## config.mk

```make
export PLATFORM = asap7
export DESIGN_NAME = shift_seq_ctrl
export DESIGN_NICKNAME = d
export VERILOG_FILES = /design/src/rtl/shift_seq_ctrl.sv
export SDC_FILE = /design/constraint.sdc
export NUM_CORES = 1
export LEC_CHECK = 0
export BUFFER_PORTS_ARGS = -buffer_cell BUFx2_ASAP7_75t_R
export CORE_MARGIN = 0.75
export CORE_UTILIZATION = 40
export CORNER = TC
export DETAILED_ROUTE_END_ITERATION = 10
export GPL_TIMING_DRIVEN = 0
export PLACE_DENSITY = 0.64
export SLEW_MARGIN = 20
export SYNTH_ARGS = -nofsm -noshare
export SYNTH_HDL_FRONTEND = slang
export SYNTH_SLANG_ARGS = --single-unit
```

## constraint.sdc

```tcl
# times in ps, capacitances in fF
create_clock -name clk -period 230 [get_ports clk]
set_input_delay 0 -clock clk [delete_from_list [all_inputs] [get_ports clk]]
set_output_delay 0 -clock clk [all_outputs]
set_load 1 [all_outputs]
```

## src/rtl/shift_seq_ctrl.sv

```systemverilog
`default_nettype none
// ============================================================================
//  Module   : shift_seq_ctrl
//  Purpose  : Command sequencer for an 8-bit universal shift register:
//             load operand, step it cmd_amt times, hand back the result.
//  Option   : SHIFT_SEQ_CTRL_ABORT_EN adds abort / res_aborted.
//  Revision : 1.0 - initial release
// ============================================================================
module shift_seq_ctrl #(
    parameter int WIDTH = 8,
    parameter int CNT_W = 4
) (
    input  logic             clk,
    input  logic             reset,
    input  logic             cmd_valid,
    output logic             cmd_ready,
    input  logic [WIDTH-1:0] cmd_data,
    input  logic             cmd_dir,
    input  logic [1:0]       cmd_mode,
    input  logic [CNT_W-1:0] cmd_amt,
    input  logic [WIDTH-1:0] sh_q,
    output logic [1:0]       sh_s,
    output logic [WIDTH-1:0] sh_in,
    output logic             sh_ir,
    output logic             sh_il,
    output logic             busy,
    output logic             res_valid,
    input  logic             res_ready,
    output logic [WIDTH-1:0] res_data,
`ifdef SHIFT_SEQ_CTRL_ABORT_EN
    input  logic             abort,
    output logic             res_aborted,
`endif
    output logic             done
);

    localparam logic [1:0] SH_HOLD  = 2'b00;
    localparam logic [1:0] SH_LOAD  = 2'b01;
    localparam logic [1:0] SH_LEFT  = 2'b10;
    localparam logic [1:0] SH_RIGHT = 2'b11;

    localparam logic [1:0] MODE_FILL0 = 2'b00;
    localparam logic [1:0] MODE_FILL1 = 2'b01;
    localparam logic [1:0] MODE_ROT   = 2'b10;
    localparam logic [1:0] MODE_ARITH = 2'b11;

    typedef enum logic [1:0] {
        ST_IDLE  = 2'b00,
        ST_LOAD  = 2'b01,
        ST_SHIFT = 2'b10,
        ST_DONE  = 2'b11
    } state_t;

    state_t             state;
    state_t             state_nxt;
    logic [WIDTH-1:0]   data_r;
    logic               dir_r;
    logic [1:0]         mode_r;
    logic [CNT_W-1:0]   amt_r;
    logic [CNT_W-1:0]   cnt;
    logic               cmd_take;
`ifdef SHIFT_SEQ_CTRL_ABORT_EN
    logic               abort_take;
`endif

    assign cmd_ready = (state == ST_IDLE);
    assign busy      = (state != ST_IDLE);
    assign res_valid = (state == ST_DONE);
    assign res_data  = sh_q;
    assign cmd_take  = cmd_valid && cmd_ready;

    // State register, command capture, step counter and entry pulse
    always_ff @(posedge clk or negedge reset) begin
        if (!reset) begin
            state  <= ST_IDLE;
            data_r <= '0;
            dir_r  <= 1'b0;
            mode_r <= 2'b00;
            amt_r  <= '0;
            cnt    <= '0;
            done   <= 1'b0;
        end else begin
            state <= state_nxt;
            done  <= (state_nxt == ST_DONE) && (state != ST_DONE);
            if (cmd_take) begin
                data_r <= cmd_data;
                dir_r  <= cmd_dir;
                mode_r <= cmd_mode;
                amt_r  <= cmd_amt;
            end
            case (state)
                ST_LOAD:  cnt <= amt_r;
                ST_SHIFT: cnt <= cnt - CNT_W'(1);
                default:  cnt <= cnt;
            endcase
        end
    end

    always_comb begin
        state_nxt = state;
        sh_s      = SH_HOLD;
        sh_in     = '0;
`ifdef SHIFT_SEQ_CTRL_ABORT_EN
        abort_take = 1'b0;
`endif
        case (state)
            ST_IDLE: begin
                if (cmd_take) begin
                    state_nxt = ST_LOAD;
                end
            end
            ST_LOAD: begin
                sh_s      = SH_LOAD;
                sh_in     = data_r;
                state_nxt = (amt_r == '0) ? ST_DONE : ST_SHIFT;
            end
            ST_SHIFT: begin
                sh_s = dir_r ? SH_RIGHT : SH_LEFT;
                // Counter holds the steps still owed including this one
                if (cnt == CNT_W'(1)) begin
                    state_nxt = ST_DONE;
                end
            end
            ST_DONE: begin
                if (res_ready) begin
                    state_nxt = ST_IDLE;
                end
            end
            default: begin
                state_nxt = ST_IDLE;
            end
        endcase
`ifdef SHIFT_SEQ_CTRL_ABORT_EN
        // Abort freezes the shifter this cycle so the partial value is returned
        if (abort && ((state == ST_LOAD) || (state == ST_SHIFT))) begin
            abort_take = 1'b1;
            sh_s       = SH_HOLD;
            state_nxt  = ST_DONE;
        end
`endif
    end

    always_comb begin
        sh_ir = 1'b0;
        sh_il = 1'b0;
        case (mode_r)
            MODE_FILL0: begin
                sh_ir = 1'b0;
                sh_il = 1'b0;
            end
            MODE_FILL1: begin
                sh_ir = 1'b1;
                sh_il = 1'b1;
            end
            MODE_ROT: begin
                sh_ir = sh_q[WIDTH-1];
                sh_il = sh_q[0];
            end
            MODE_ARITH: begin
                sh_ir = 1'b0;
                sh_il = sh_q[WIDTH-1];
            end
            default: begin
                sh_ir = 1'b0;
                sh_il = 1'b0;
            end
        endcase
    end

`ifdef SHIFT_SEQ_CTRL_ABORT_EN
    always_ff @(posedge clk or negedge reset) begin
        if (!reset) begin
            res_aborted <= 1'b0;
        end else if (abort_take) begin
            res_aborted <= 1'b1;
        end else if (res_valid && res_ready) begin
            res_aborted <= 1'b0;
        end
    end
`endif

endmodule
`default_nettype wire

```

## asap7_excerpts/config.mk

```make
# Some lines of asap7/config.mk
# The design's config.mk overrides what is set with ?=.
export DONT_USE_CELLS          = *x1p*_ASAP7* *xp*_ASAP7*
export DONT_USE_CELLS          += SDF* ICG*
export IO_PLACER_H             ?= M4
export IO_PLACER_V             ?= M5
export PLACE_DENSITY ?= 0.60
export MIN_ROUTING_LAYER       ?= M2
export MIN_CLK_ROUTING_LAYER   ?= M4
export MAX_ROUTING_LAYER       ?= M7
```

## asap7_excerpts/tech.lef

```lef
# Some lines of asap7/lef/asap7_tech_1x_201209.lef
LAYER M1
  TYPE ROUTING ;
  DIRECTION VERTICAL ;
  PITCH 0.036 ;
  WIDTH 0.018 ;
END M1
LAYER M2
  TYPE ROUTING ;
  DIRECTION HORIZONTAL ;
  WIDTH 0.018 ;
  PITCH 0.045 0.036 ;
END M2
LAYER M3
  TYPE ROUTING ;
  DIRECTION VERTICAL ;
  PITCH 0.036 ;
  WIDTH 0.018 ;
END M3
LAYER M4
  TYPE ROUTING ;
  DIRECTION HORIZONTAL ;
  PITCH 0.048 ;
  WIDTH 0.024 ;
END M4
LAYER M5
  TYPE ROUTING ;
  DIRECTION VERTICAL ;
  PITCH 0.048 ;
  WIDTH 0.024 ;
END M5
LAYER M6
  TYPE ROUTING ;
  DIRECTION HORIZONTAL ;
  PITCH 0.064 ;
  WIDTH 0.032 ;
END M6
LAYER M7
  TYPE ROUTING ;
  DIRECTION VERTICAL ;
  PITCH 0.064 ;
  WIDTH 0.032 ;
  TYPE ROUTING ;
  DIRECTION VERTICAL ;
END M7
# Some lines of asap7/lef/asap7sc7p5t_28_R_1x_220121a.lef
SITE asap7sc7p5t
  CLASS CORE ;
  SIZE 0.054 BY 0.270 ;
END asap7sc7p5t
```

## asap7_excerpts/setRC.tcl

```tcl
# Some lines of asap7/setRC.tcl
# kohm/um and fF/um, for estimates until the routed wires are extracted.
set_layer_rc -layer M2 -resistance 4.62311E-02 -capacitance 1.84542E-01
set_layer_rc -layer M3 -resistance 3.63251E-02 -capacitance 1.53955E-01
set_layer_rc -layer M4 -resistance 2.03083E-02 -capacitance 1.89434E-01
set_layer_rc -layer M5 -resistance 1.93005E-02 -capacitance 1.71593E-01
set_layer_rc -layer M6 -resistance 1.18619E-02 -capacitance 1.76146E-01
set_layer_rc -layer M7 -resistance 1.25311E-02 -capacitance 1.47030E-01
set_wire_rc -signal -resistance 3.23151E-02 -capacitance 1.73323E-01
set_wire_rc -clock -resistance 5.13971E-02 -capacitance 1.44549E-01
```

## asap7_excerpts/cells.lib

```liberty
/* An excerpt, not the whole library; the values are those that the flow read. It holds, for a
   selection of cell families, the type with the most instances after synthesis of the first run. It
   also covers part of the worst setup path after synthesis of the first run. Some of that path's
   arcs have their delay table, with only the index points near the path's slews and loads. Of an
   arc's conditions, only those that set its delay on the path are kept. All files have the units
   and conditions of the first. Everything else is left out. */
/* asap7/lib/NLDM/asap7sc7p5t_AO_RVT_TT_nldm_211120.lib.gz */
library (asap7sc7p5t_AO_RVT_TT_nldm_211120) {
  delay_model : table_lookup;
  capacitive_load_unit (1,ff);
  leakage_power_unit : "1pW";
  time_unit : "1ps";
  voltage_unit : "1V";
  nom_temperature : 25;
  nom_voltage : 0.7;
  operating_conditions (PVT_0P7V_25C) {
    process : 1;
    temperature : 25;
    voltage : 0.7;
  }
  cell (AO21x1_ASAP7_75t_R) {
    area : 0.08748;
    leakage_power () {
      value : 121.333;
    }
    pin (Y) {
      direction : output;
      function : "(A1 * A2) + (B)";
    }
    pin (A1) {
      direction : input;
      capacitance : 0.556025;
    }
    pin (A2) {
      direction : input;
      capacitance : 0.57002;
    }
    pin (B) {
      direction : input;
      capacitance : 0.570737;
    }
  }
}
/* asap7/lib/NLDM/asap7sc7p5t_INVBUF_RVT_TT_nldm_220122.lib.gz */
library (asap7sc7p5t_INVBUF_RVT_TT_nldm_211120) {
  lu_table_template (delay_template_7x7_x1) {
    variable_1 : input_net_transition;
    variable_2 : total_output_net_capacitance;
  }
  cell (BUFx6f_ASAP7_75t_R) {
    area : 0.1458;
    pin (Y) {
      direction : output;
      function : "A";
      timing () {
        related_pin : "A";
        timing_sense : positive_unate;
        timing_type : combinational;
        cell_fall (delay_template_7x7_x1) {
          index_1 ("40, 80");
          index_2 ("2.88, 5.76, 11.52, 23.04");
          values ( \
            "27.2737, 29.6023, 33.501, 40.2615", \
            "35.5785, 38.1133, 42.1747, 49.1103" \
          );
        }
      }
    }
    pin (A) {
      direction : input;
      capacitance : 1.20287;
    }
  }
}
/* asap7/lib/NLDM/asap7sc7p5t_OA_RVT_TT_nldm_211120.lib.gz */
library (asap7sc7p5t_OA_RVT_TT_nldm_211120) {
  lu_table_template (delay_template_7x7_x1) {
    variable_1 : input_net_transition;
    variable_2 : total_output_net_capacitance;
  }
  cell (OA211x2_ASAP7_75t_R) {
    area : 0.11664;
    pin (Y) {
      direction : output;
      function : "(A1 * B * C) + (A2 * B * C)";
      timing () {
        related_pin : "B";
        timing_sense : positive_unate;
        timing_type : combinational;
        when : "(A1 * A2 * C)";
        cell_fall (delay_template_7x7_x1) {
          index_1 ("5, 10");
          index_2 ("1.44, 2.88");
          values ( \
            "35.09, 39.0991", \
            "36.8354, 40.8781" \
          );
        }
      }
    }
    pin (A1) {
      direction : input;
      capacitance : 0.488092;
    }
    pin (A2) {
      direction : input;
      capacitance : 0.516908;
    }
    pin (B) {
      direction : input;
      capacitance : 0.393812;
    }
    pin (C) {
      direction : input;
      capacitance : 0.404454;
    }
  }
}
/* asap7/lib/NLDM/asap7sc7p5t_SEQ_RVT_TT_nldm_220123.lib */
library (asap7sc7p5t_SEQ_RVT_TT_nldm_220123) {
  lu_table_template (delay_template_7x7) {
    variable_1 : input_net_transition;
    variable_2 : total_output_net_capacitance;
  }
  cell (DFFASRHQNx1_ASAP7_75t_R) {
    area : 0.37908;
    leakage_power () {
      value : 288.555;
    }
    pin (QN) {
      direction : output;
      function : "IQN";
      timing () {
        related_pin : "CLK";
        timing_sense : non_unate;
        timing_type : rising_edge;
        cell_fall (delay_template_7x7) {
          index_1 ("5, 10");
          index_2 ("2.88, 5.76");
          values ( \
            "67.2161, 80.6453", \
            "68.9454, 82.3745" \
          );
        }
      }
    }
    pin (CLK) {
      direction : input;
      capacitance : 0.462899;
    }
    pin (D) {
      direction : input;
      capacitance : 0.561679;
    }
    pin (RESETN) {
      direction : input;
      capacitance : 0.73979;
    }
    pin (SETN) {
      direction : input;
      capacitance : 1.07945;
    }
    ff (IQN,IQNN) {
      clear : "!SETN";
      clocked_on : "CLK";
      next_state : "!D";
      preset : "!RESETN";
    }
  }
}
/* asap7/lib/NLDM/asap7sc7p5t_SIMPLE_RVT_TT_nldm_211120.lib.gz */
library (asap7sc7p5t_SIMPLE_RVT_TT_nldm_211120) {
  lu_table_template (delay_template_7x7_x1) {
    variable_1 : input_net_transition;
    variable_2 : total_output_net_capacitance;
  }
  cell (AND3x1_ASAP7_75t_R) {
    area : 0.08748;
    pin (Y) {
      direction : output;
      function : "(A * B * C)";
      timing () {
        related_pin : "C";
        timing_sense : positive_unate;
        timing_type : combinational;
        cell_fall (delay_template_7x7_x1) {
          index_1 ("10, 20");
          index_2 ("0.72, 1.44");
          values ( \
            "17.0598, 19.7513", \
            "20.4921, 23.1757" \
          );
        }
      }
    }
    pin (A) {
      direction : input;
      capacitance : 0.589755;
    }
    pin (B) {
      direction : input;
      capacitance : 0.553015;
    }
    pin (C) {
      direction : input;
      capacitance : 0.55229;
    }
  }
  cell (NOR2x1_ASAP7_75t_R) {
    area : 0.08748;
    leakage_power () {
      value : 82.0628;
    }
    pin (Y) {
      direction : output;
      function : "(!A * !B)";
    }
    pin (A) {
      direction : input;
      capacitance : 1.00136;
    }
    pin (B) {
      direction : input;
      capacitance : 1.01718;
    }
  }
  cell (OR3x1_ASAP7_75t_R) {
    area : 0.08748;
    pin (Y) {
      direction : output;
      function : "(A) + (B) + (C)";
      timing () {
        related_pin : "C";
        timing_sense : positive_unate;
        timing_type : combinational;
        cell_fall (delay_template_7x7_x1) {
          index_1 ("5, 10");
          index_2 ("0.72, 1.44");
          values ( \
            "27.9606, 31.5357", \
            "29.074, 32.6708" \
          );
        }
      }
    }
    pin (A) {
      direction : input;
      capacitance : 0.591509;
    }
    pin (B) {
      direction : input;
      capacitance : 0.553062;
    }
    pin (C) {
      direction : input;
      capacitance : 0.553348;
    }
  }
}
```

Cells and area after synthesis of the first run, for the excerpt's cell types.
Cells by type: NOR2x1 (number 23, area of all instances 2.012 µm²); DFFASRHQNx1 (number 22, area of all instances 8.340 µm²); AO21x1 (number 20, area of all instances 1.750 µm²); OR3x1 (number 5, area of all instances 0.437 µm²); BUFx6f (number 4, area of all instances 0.583 µm²); OA211x2 (number 4, area of all instances 0.467 µm²); AND3x1 (number 4, area of all instances 0.350 µm²); types not in the excerpt (16) (number 44, area of all instances 3.616 µm²); all cells (number 126, area of all instances 17.554 µm²).

Cell delays on the worst setup path before layout of the first run. Ideal clock, no wire load.

Path type: flip-flop to flip-flop. Launch clock arrival: 0.0 ps.

Arcs: DFFASRHQNx1 (timing arc CLK->QN, edges rise->fall, input slew 0.0 ps, fanout 6, output load 4.48 fF, cell delay 72.9 ps, output arrival 72.9 ps); BUFx6f (timing arc A->Y, edges fall->fall, input slew 48.3 ps, fanout 10, output load 7.55 fF, cell delay 32.6 ps, output arrival 105.5 ps); AND3x1 (timing arc C->Y, edges fall->fall, input slew 14.6 ps, fanout 1, output load 0.55 fF, cell delay 18.0 ps, output arrival 123.6 ps); OR3x1 (timing arc C->Y, edges fall->fall, input slew 8.2 ps, fanout 1, output load 0.39 fF, cell delay 27.0 ps, output arrival 150.6 ps); OA211x2 (timing arc B->Y, edges fall->fall, input slew 9.7 ps, fanout 1, output load 0.56 fF, cell delay 34.3 ps, output arrival 184.8 ps).

Arrival time: 184.8 ps. Data required time: 221.5 ps. Slack: 36.6 ps.

==> results by group, run 1 <==
STA
  • Final Worst Setup Slack: 4.47 ps
  • Fmax: 4.43 GHz
  • Final hold viol count: 0
  • Pin slew with the least headroom to its limit: 99.4 ps
  • Max Slew Vio Count: 0
  • Min Tclk post-route: 226 ps
  • Tcrit/Tclk final: 98.1%
  • # setup viols final: 0
  • Layout Skew: 4.58 ps
  • Slew margin rel.: 68.9%

Global route
  • M4 Use GR: 2.56%
  • Overflow left after global routing: 0
  • Global routing usage on M2: 14.6%
  • Global-route wire length before repair: 638 um
  • Layer with the highest usage: M3
  • M3 global-route usage: 15.6%
  • Vias in the first global route: 1,610
  • Global Route Usage Sum: 7.38%
  • Largest net degree at the start of global routing: 23

Synth
  • Post-Synthesis Cell Area: 17.6 sq um
  • Yosys reg bits: 22
  • Avg Inst Size Synth: 0.139 sq um
  • Sequential fraction of the synthesis area: 47.5%
  • Yosys Warn Count: 1
  • Ys async rst share: 100%
  • Synth cell types: 23
  • Mapped Cells: 126
  • Most frequent cell after synthesis: NOR2x1
  • Post-synth top area share: 47.5%
  • Leading area contributor after synthesis: DFFASRHQNx1
  • Top cells by count, synth: NOR2x1, DFFASRHQNx1, AO21x1
  • Synth area leaders: DFFASRHQNx1, NOR2x1, AO21x1
  • Top_reg_cell synth: DFFASRHQNx1

Routing
  • Vias per inst: 5.29
  • WL/cell: 1.32 um
  • Detailed Routing Iterations Pass 1: 2
  • Vias: 1,592
  • DR DRC count: 0
  • Post-Route WL: 398 um
  • Starting DRT DRC Count: 13
  • Post-DRT Antenna Nets: 0

Run status
  • Status: finished, final reports clean

Worst setup path
  • FF-to-FF End: cnt[2]$_DFFE_PN0P_
  • Arrival time at the worst endpoint: 275 ps
  • Critical Path Fanout Max: 6
  • R2R setup slack: 4 ps
  • Setup CP Type: flop to flop
  • Worst setup EP type: flop
  • Worst path required time: 280 ps
  • Worst reg2reg path depth: 6
  • Launching point of the worst reg2reg path: state[0]$_DFF_PN0_
  • Critical Path Source Type: flop

Flow run
  • Number of max-cap violations: 0

Placed design
  • DPL Wire Length: 266 um
  • Place WS: 25.3 ps
  • Post-Place Cells: 239
  • IO buf count: 44
  • GP Congestion: 0.507

Power and ir drop
  • VDD IR max: 0.00450 V
  • PwrDens: 24,200 nW/um^2
  • Leakage power: 0.0204 uW

Cells and area
  • Syn-to-layout area delta: 58.6%
  • Fin nets: 281
  • Finished Layout Cells: 301
  • Fraction of layout cells with a size suffix above 1: 53.4%
  • Antenna diodes: 0

CTS
  • Root Buffer: BUFx2
  • H-tree depth: 1
  • Clock Latency Late Sink: 49 ps
  • Worst-path clk slew: 41 ps
  • Clock sink total: 22
  • CTS Buf Count: 3
  • CTS max path bufs: 2
  • CTS tree: built

Floorplan
  • Initial Util: 41.1%
  • Io pins: 51
  • Die Wd: 8.12 um
  • Area of the die: 66.0 sq um
  • Placeable Area: 42.7 sq um
  • Site row count: 24
  • Chip Height: 8.12 um

Worst hold path
  • Worst hold path class: input pin to asynchronous set/reset pin
## cells by family after synthesis
group,Yosys count,share of synthesized area [%]
flip-flops,22,47.5
AND/OR/NAND/NOR,49,25.7
buffers and inverters,25,10.1
other,1,0.249
XOR/XNOR,2,1.83
AO/OA/AOI/OAI,27,14.6
## power by group
part | internal, uW | leakage [uW] | switching (uW)
clock | 15.4 | 0.000281 | 36.5
sequential | 188 | 0.00380 | 56.9
combinational | 225 | 0.0163 | 152
## metal layers
metal	up-vias	wire length (um)	share of wire [%]
M7	-	0	0
M1	636	-	-
M6	0	0	0
M4	32	32	8.0
M2	822	139	35
M5	0	17	4.3
M3	102	208	52
## critical path, stage by stage, from the launching register on
cell	delay [ps]
DFFASRHQNx1	72
BUFx3	29
BUFx6f	20
BUFx3	22
AND3x1	18
OR3x1	28
OA211x2	35
## cell usage in the layout (no fill, tap or decap)
master         n
NAND2x2        2
NOR2x2         1
INVx1         11
NOR2x1        23
AO21x1        20
AND2x2         5
XOR2x2         1
BUFx2        106
BUFx6f         5
AOI21x1        3
INVx3          1
INVx2          1
OR5x1          1
OR4x1          1
TIEHIx1       22
XNOR2x2        1
AND3x2         1
AND4x1         3
AND3x1         4
OR2x2          1
NAND2x1        3
BUFx3          6
OA211x2        4
OR3x1          5
DFFASRHQNx1   22
## per-stage QoR
stage	instance area [sq um]	setup TNS (ps)	hold slack [ps]	total power [uW]	util, %
3_3_place_gp	23.1	0	14.9	535	54.1
6_report	27.8	0	2.43	673	65.2
4_1_cts	27.3	-0.0174	0.468	654	63.9
3_5_place_dp	23.1	0	15.4	541	54.1
2_1_floorplan	18.5	0	-21.2	480	-
5_1_grt	27.8	-0.127	0.0848	700	65.2
## worst max path at each step
stage,startpoint,end,slack [ps],depth (start not counted)
5_1_grt,state[0]$_DFF_PN0_,busy,-0.1,5
4_1_cts,state[0]$_DFF_PN0_,busy,-0.02,5
6_report,state[0]$_DFF_PN0_,cnt[2]$_DFFE_PN0P_,4,6
3_3_place_gp,state[0]$_DFF_PN0_,sh_s[0],27,4
3_5_place_dp,state[0]$_DFF_PN0_,cnt[2]$_DFFE_PN0P_,25,4
2_1_floorplan,state[0]$_DFF_PN0_,cnt[2]$_DFFE_PN0P_,37,4
## what timing repair did
action,CTS,global route
hold buffers,51,0
setup endpoints to repair,9,10
gates cloned,0,1
pin swaps,0,1
resized for setup,1,1
setup buffers,2,4
hold endpoints to repair,38,0
## flip-flops by register name, indices dropped and copies added, names as in the netlist
| register | cells |
|---|---|
| mode_r | 2 |
| state | 2 |
| dir_r | 1 |
| cnt | 4 |
| done | 1 |
| data_r | 8 |
| amt_r | 4 |
## layout make-up
class / count / area [sq um]
repair buffers: 101 / 7.51
tie cells: 22 / 0.962
inverters: 12 / 0.539
multi-input cells: 79 / 7.54
well taps: 48 / 1.40
fillers: 237 / 14.9
plain buffers: 13 / 1.25
flip-flops and latches: 22 / 8.34
clock buffers: 3 / 0.219
clock inverters: 1 / 0.0729
Power figures use the tool's default switching activity.
==> inputs of run 2 (changes only) <==
--- a/config.mk
+++ b/config.mk
@@ -10,7 +10,6 @@
 export CORE_UTILIZATION = 40
 export CORNER = TC
 export DETAILED_ROUTE_END_ITERATION = 10
-export GPL_TIMING_DRIVEN = 0
 export PLACE_DENSITY = 0.64
 export SLEW_MARGIN = 20
 export SYNTH_ARGS = -nofsm -noshare
==> constraint.sdc (replaced) <==
# times in ps, capacitances in fF
create_clock -name clk -period 274 [get_ports clk]
set_input_delay 0 -clock clk [delete_from_list [all_inputs] [get_ports clk]]
set_output_delay 0 -clock clk [all_outputs]
set_load 1 [all_outputs]
==> results by group, run 2 (synthesized netlist as in run 1, its figures left out) <==
Cells and area
  • Finished Layout Cells: 278
  • Fraction of layout cells with a size suffix above 1: 48.7%
  • Syn-to-layout area delta: 46.6%
  • Post-layout util: 60.3%
  • Most frequent cells in the layout: BUFx2, NOR2x1, DFFASRHQNx1, TIEHIx1, AO21x1
  • Biggest regs: data_r x8, amt_r x4, cnt x4
  • Top reg by flops: data_r
  • Fin nets: 258
  • Antenna diodes: 0
  • Seq. cell area: 8.34 sq um
  • Most common cell after layout, fill and taps aside: BUFx2
  • # fillers: 244
  • Multi-input logic area: 7.39 sq um
  • Max reg flops: 8

STA
  • Max Slew Vio Count: 0
  • Slew margin rel.: 70.0%
  • RSZ-0062 raised after global routing: false
  • Final hold viol count: 0
  • # setup viols final: 0
  • Fmax: 3.97 GHz
  • Pin slew with the least headroom to its limit: 96.1 ps
  • Setup TNS: 0 ps
  • Tcrit/Tclk final: 91.9%
  • Min Tclk post-route: 252 ps
  • Layout Skew: 4.48 ps

Floorplan
  • Site row count: 24
  • Chip Height: 8.12 um
  • Placeable Area: 42.7 sq um
  • Die Wd: 8.12 um
  • Io pins: 51
  • Initial Util: 41.1%
  • Area of the die: 66.0 sq um

Routing
  • Vias: 1,464
  • WL/cell: 1.28 um
  • DR DRC count: 0
  • Detailed Routing Iterations Pass 1: 2
  • Vias per inst: 5.27
  • Post-Route WL: 355 um
  • Post-DRT Antenna Nets: 0
  • M4 WL: 31 um
  • Routed length on M2: 130 um
  • Starting DRT DRC Count: 37
  • Routed wl M3: 175 um

Worst hold path
  • Worst hold start: sh_q[4]
  • Worst hold path class: input pin to output pin

Worst setup path
  • Worst setup EP type: output pin
  • Worst setup endpoint: sh_in[4]
  • Worst reg2reg path depth: 5
  • Arrival time at the worst endpoint: 252 ps
  • Critical Path Fanout Max: 14
  • FF-to-FF End: data_r[0]$_DFFE_PN0P_
  • Setup CP Type: flop to output pin
  • Launching point of the worst reg2reg path: state[1]$_DFF_PN0_
  • Critical Path Source Type: flop
  • Critical path startpoint: state[0]$_DFF_PN0_
  • Worst path required time: 274 ps
  • R2R setup slack: 51 ps

CTS
  • CTS max path bufs: 2
  • H-tree depth: 1
  • CTS Buf Count: 3
  • CTS tree: built
  • Worst-path clk slew: 39 ps
  • Clock Latency Late Sink: 49 ps
  • Clock sink total: 22
  • Root Buffer: BUFx2
  • Setup repair bufs after CTS: 0

Placed design
  • Post-Place Cells: 223
  • GP Congestion: 0.497
  • DPL Wire Length: 251 um
  • IO buf count: 38

Global route
  • Overflow left after global routing: 0
  • Largest net degree at the start of global routing: 23
  • Global-route wire length before repair: 593 um
  • Vias in the first global route: 1,445
  • Global Route Usage Sum: 6.94%

Power and ir drop
  • VDD IR max: 0.00443 V
  • PwrDens: 20,700 nW/um^2
  • Leakage power: 0.0176 uW
  • Power Total: 532 uW

Run status
  • Status: finished, final reports clean

Flow run
  • Number of max-cap violations: 0
==> run 2: cell types whose count changed in the layout (fill, tap and decap cells not counted) <==
cell	change
BUFx2	-14
BUFx3	-4
BUFx6f	-4
NAND2x2	-1
==> run 2: cell type report <==
class	count	share of cell area (%)
Sequential cell	22	32.4
Multi-Input combinational cell	78	28.7
Timing Repair Buffer	92	26.5
Tap cell	48	5.44
Tie cell	22	3.74
Inverter	12	2.10
Clock buffer	3	0.850
Clock inverter	1	0.283
==> run 2: per-stage QoR <==
stage	area [sq um]	hold slack (ps)	setup slack [ps]
after detailed placement	21.7	0.0207	64.4
after global routing	25.7	0.0303	9.38
after global placement	21.7	0.0207	69.6
final	25.7	0.0205	22.2
after CTS	25.7	0.0207	4.08
after floorplan	18.5	-21.2	80.6
==> run 2: worst min-delay path by stage <==
stage                     slack (ps)  cells past startpoint                    to
after floorplan                  -21                      0  amt_r[0]$_DFFE_PN0P_
after global placement          0.02                      0           res_data[1]
after detailed placement        0.02                      0           res_data[1]
after CTS                       0.02                      0           res_data[1]
after global routing            0.03                      0           res_data[4]
final                           0.02                      0           res_data[4]
==> run 2: routing by layer <==
| layer | track usage [%] | up-vias | share of wire [%] |
|---|---|---|---|
| M3 | 14.4 | 65 | 49 |
| M7 | 0 | - | 0 |
| M4 | 2.88 | 35 | 8.7 |
| M6 | 0 | 0 | 0 |
| M1 | - | 589 | - |
| M5 | 2.77 | 0 | 5.1 |
| M2 | 13.7 | 775 | 37 |
==> run 2: where the power goes <==
group | internal [uW] | switching [uW]
clock network | 12.9 | 30.4
registers | 157 | 45.8
logic | 167 | 118
==> run 2: worst max-delay path, cell delays in order (launching register included) <==
cell,delay (ps)
DFFASRHQNx1,66
BUFx3,36
INVx2,23
NAND2x2,35
NOR2x1,17
BUFx2,22
==> run 2: timing repair <==
item                       CTS  global route
gates resized for setup      0             1
hold endpoints to repair    38             0
hold buffers                51             0
setup endpoints to repair    0             9
==> inputs of run 3 (changes only) <==
==> constraint.sdc (replaced) <==
# times in ps, capacitances in fF
create_clock -name clk -period 280 [get_ports clk]
set_input_delay 0 -clock clk [delete_from_list [all_inputs] [get_ports clk]]
set_output_delay 0 -clock clk [all_outputs]
set_load 1 [all_outputs]
==> results by group, run 3 (synthesized netlist as in run 1, its figures left out) <==
Cells and area
  • Post-layout util: 60.3%
  • Most frequent cells in the layout: BUFx2, NOR2x1, DFFASRHQNx1, TIEHIx1, AO21x1
  • Antenna diodes: 0
  • Finished Layout Cells: 278
  • Most common cell after layout, fill and taps aside: BUFx2
  • Top reg by flops: data_r
  • Fin nets: 258
  • # fillers: 251
  • Syn-to-layout area delta: 46.6%
  • Fraction of layout cells with a size suffix above 1: 48.7%
  • Biggest regs: data_r x8, amt_r x4, cnt x4
  • Seq. cell area: 8.34 sq um
  • Max reg flops: 8
  • Multi-input logic area: 7.39 sq um

Routing
  • Detailed Routing Iterations Pass 1: 3
  • Routed length on M2: 125 um
  • Vias per inst: 5.27
  • WL/cell: 1.32 um
  • Routed wl M3: 189 um
  • Starting DRT DRC Count: 21
  • Post-DRT Antenna Nets: 0
  • Post-Route WL: 366 um
  • Vias: 1,464
  • DR DRC count: 0
  • M4 WL: 31 um

Global route
  • Vias in the first global route: 1,493
  • Global-route wire length before repair: 599 um
  • Largest net degree at the start of global routing: 23
  • Overflow left after global routing: 0
  • Global Route Usage Sum: 7.09%

Power and ir drop
  • PwrDens: 20,300 nW/um^2
  • Leakage power: 0.0176 uW
  • VDD IR max: 0.00362 V

Placed design
  • DPL Wire Length: 251 um
  • GP Congestion: 0.497
  • Post-Place Cells: 223
  • IO buf count: 38

Floorplan
  • Area of the die: 66.0 sq um
  • Initial Util: 41.1%
  • Die Wd: 8.12 um
  • Chip Height: 8.12 um
  • Site row count: 24
  • Placeable Area: 42.7 sq um
  • Io pins: 51

CTS
  • CTS tree: built
  • Clock Latency Late Sink: 49 ps
  • Clock sink total: 22
  • CTS Buf Count: 3
  • CTS max path bufs: 2
  • H-tree depth: 1
  • Root Buffer: BUFx2
  • Worst-path clk slew: 40 ps
  • Setup repair bufs after CTS: 0

STA
  • Max Slew Vio Count: 0
  • Final hold viol count: 0
  • # setup viols final: 0
  • Fmax: 3.92 GHz
  • Setup TNS: 0 ps
  • Tcrit/Tclk final: 91.1%
  • RSZ-0062 raised after global routing: false
  • Min Tclk post-route: 255 ps
  • Slew margin rel.: 69.7%
  • Pin slew with the least headroom to its limit: 97.0 ps
  • Layout Skew: 3.93 ps

Worst setup path
  • Critical Path Fanout Max: 14
  • Setup CP Type: flop to output pin
  • Worst path slowest cell: DFFASRHQNx1
  • Arrival time at the worst endpoint: 255 ps
  • Worst setup EP type: output pin
  • Worst path required time: 280 ps
  • Max incr delay on CP: 67 ps
  • Critical Path Source Type: flop
  • Crit path cell chain: BUFx3, INVx2, NAND2x2, NOR2x1, BUFx2

Worst hold path
  • Worst hold path class: input pin to output pin

Flow run
  • Number of max-cap violations: 0

Run status
  • Status: finished, final reports clean
[run 3: area by class of cell]
type / count / share of cell area, %
sequential: 22 / 32.4
multi-input combinational: 78 / 28.7
clock buffer: 3 / 0.850
tie: 22 / 3.74
inverter: 12 / 2.10
clock inverter: 1 / 0.283
timing repair buffer: 92 / 26.5
tap: 48 / 5.44
[run 3: final timing paths]
check,slack (ps),end,cells after the start,start
min in group asynchronous,2,data_r[2]$_DFFE_PN0P_,4,reset
max in group asynchronous,250,cnt[3]$_DFFE_PN0P_,4,reset
worst min register to register,89,cnt[3]$_DFFE_PN0P_,2,amt_r[3]$_DFFE_PN0P_
worst max register to register,54,data_r[0]$_DFFE_PN0P_,4,state[1]$_DFF_PN0_
worst max-delay path,25,sh_in[6],5,state[0]$_DFF_PN0_
worst min-delay path,0.02,res_data[4],0,sh_q[4]
[run 3: critical path: cells and delay by family, from the launching register on]
kind          cells  cell delay [ps]
buf+inv           3               82
flops             1               67
simple gates      2               53
[run 3: layer usage]
metal  global-route usage (%)  vias to the layer above  share of wire, %
M7                          0                        -                 0
M6                          0                        0                 0
M5                       3.10                        0               5.2
M4                       2.94                       36               8.5
M3                       15.5                       68                52
M2                       12.9                      771                34
M1                          -                      589                 -
[run 3: through the flow]
stage | setup slack [ps] | cell area (sq um) | hold slack, ps | power (uW)
floorplan | 86.6 | 18.5 | -21.2 | 394
global placement | 75.6 | 21.7 | 0.0207 | 428
detailed placement | 71.1 | 21.7 | 0.0207 | 432
CTS | 9.62 | 25.7 | 0.0207 | 519
global route | 11.5 | 25.7 | 0.0303 | 544
finish | 25.0 | 25.7 | 0.0205 | 522
[run 3: what timing repair did]
item,in CTS,in global routing
endpoints found under the hold margin,38,0
resized for setup,0,1
setup endpoints to repair,0,9
hold buffers,51,0
[run 3: report_power, final]
part	leakage (uW)	internal, uW	switching, uW
logic	0.0135	163	117
clock network	0.000281	12.7	30.4
registers	0.00380	154	44.9
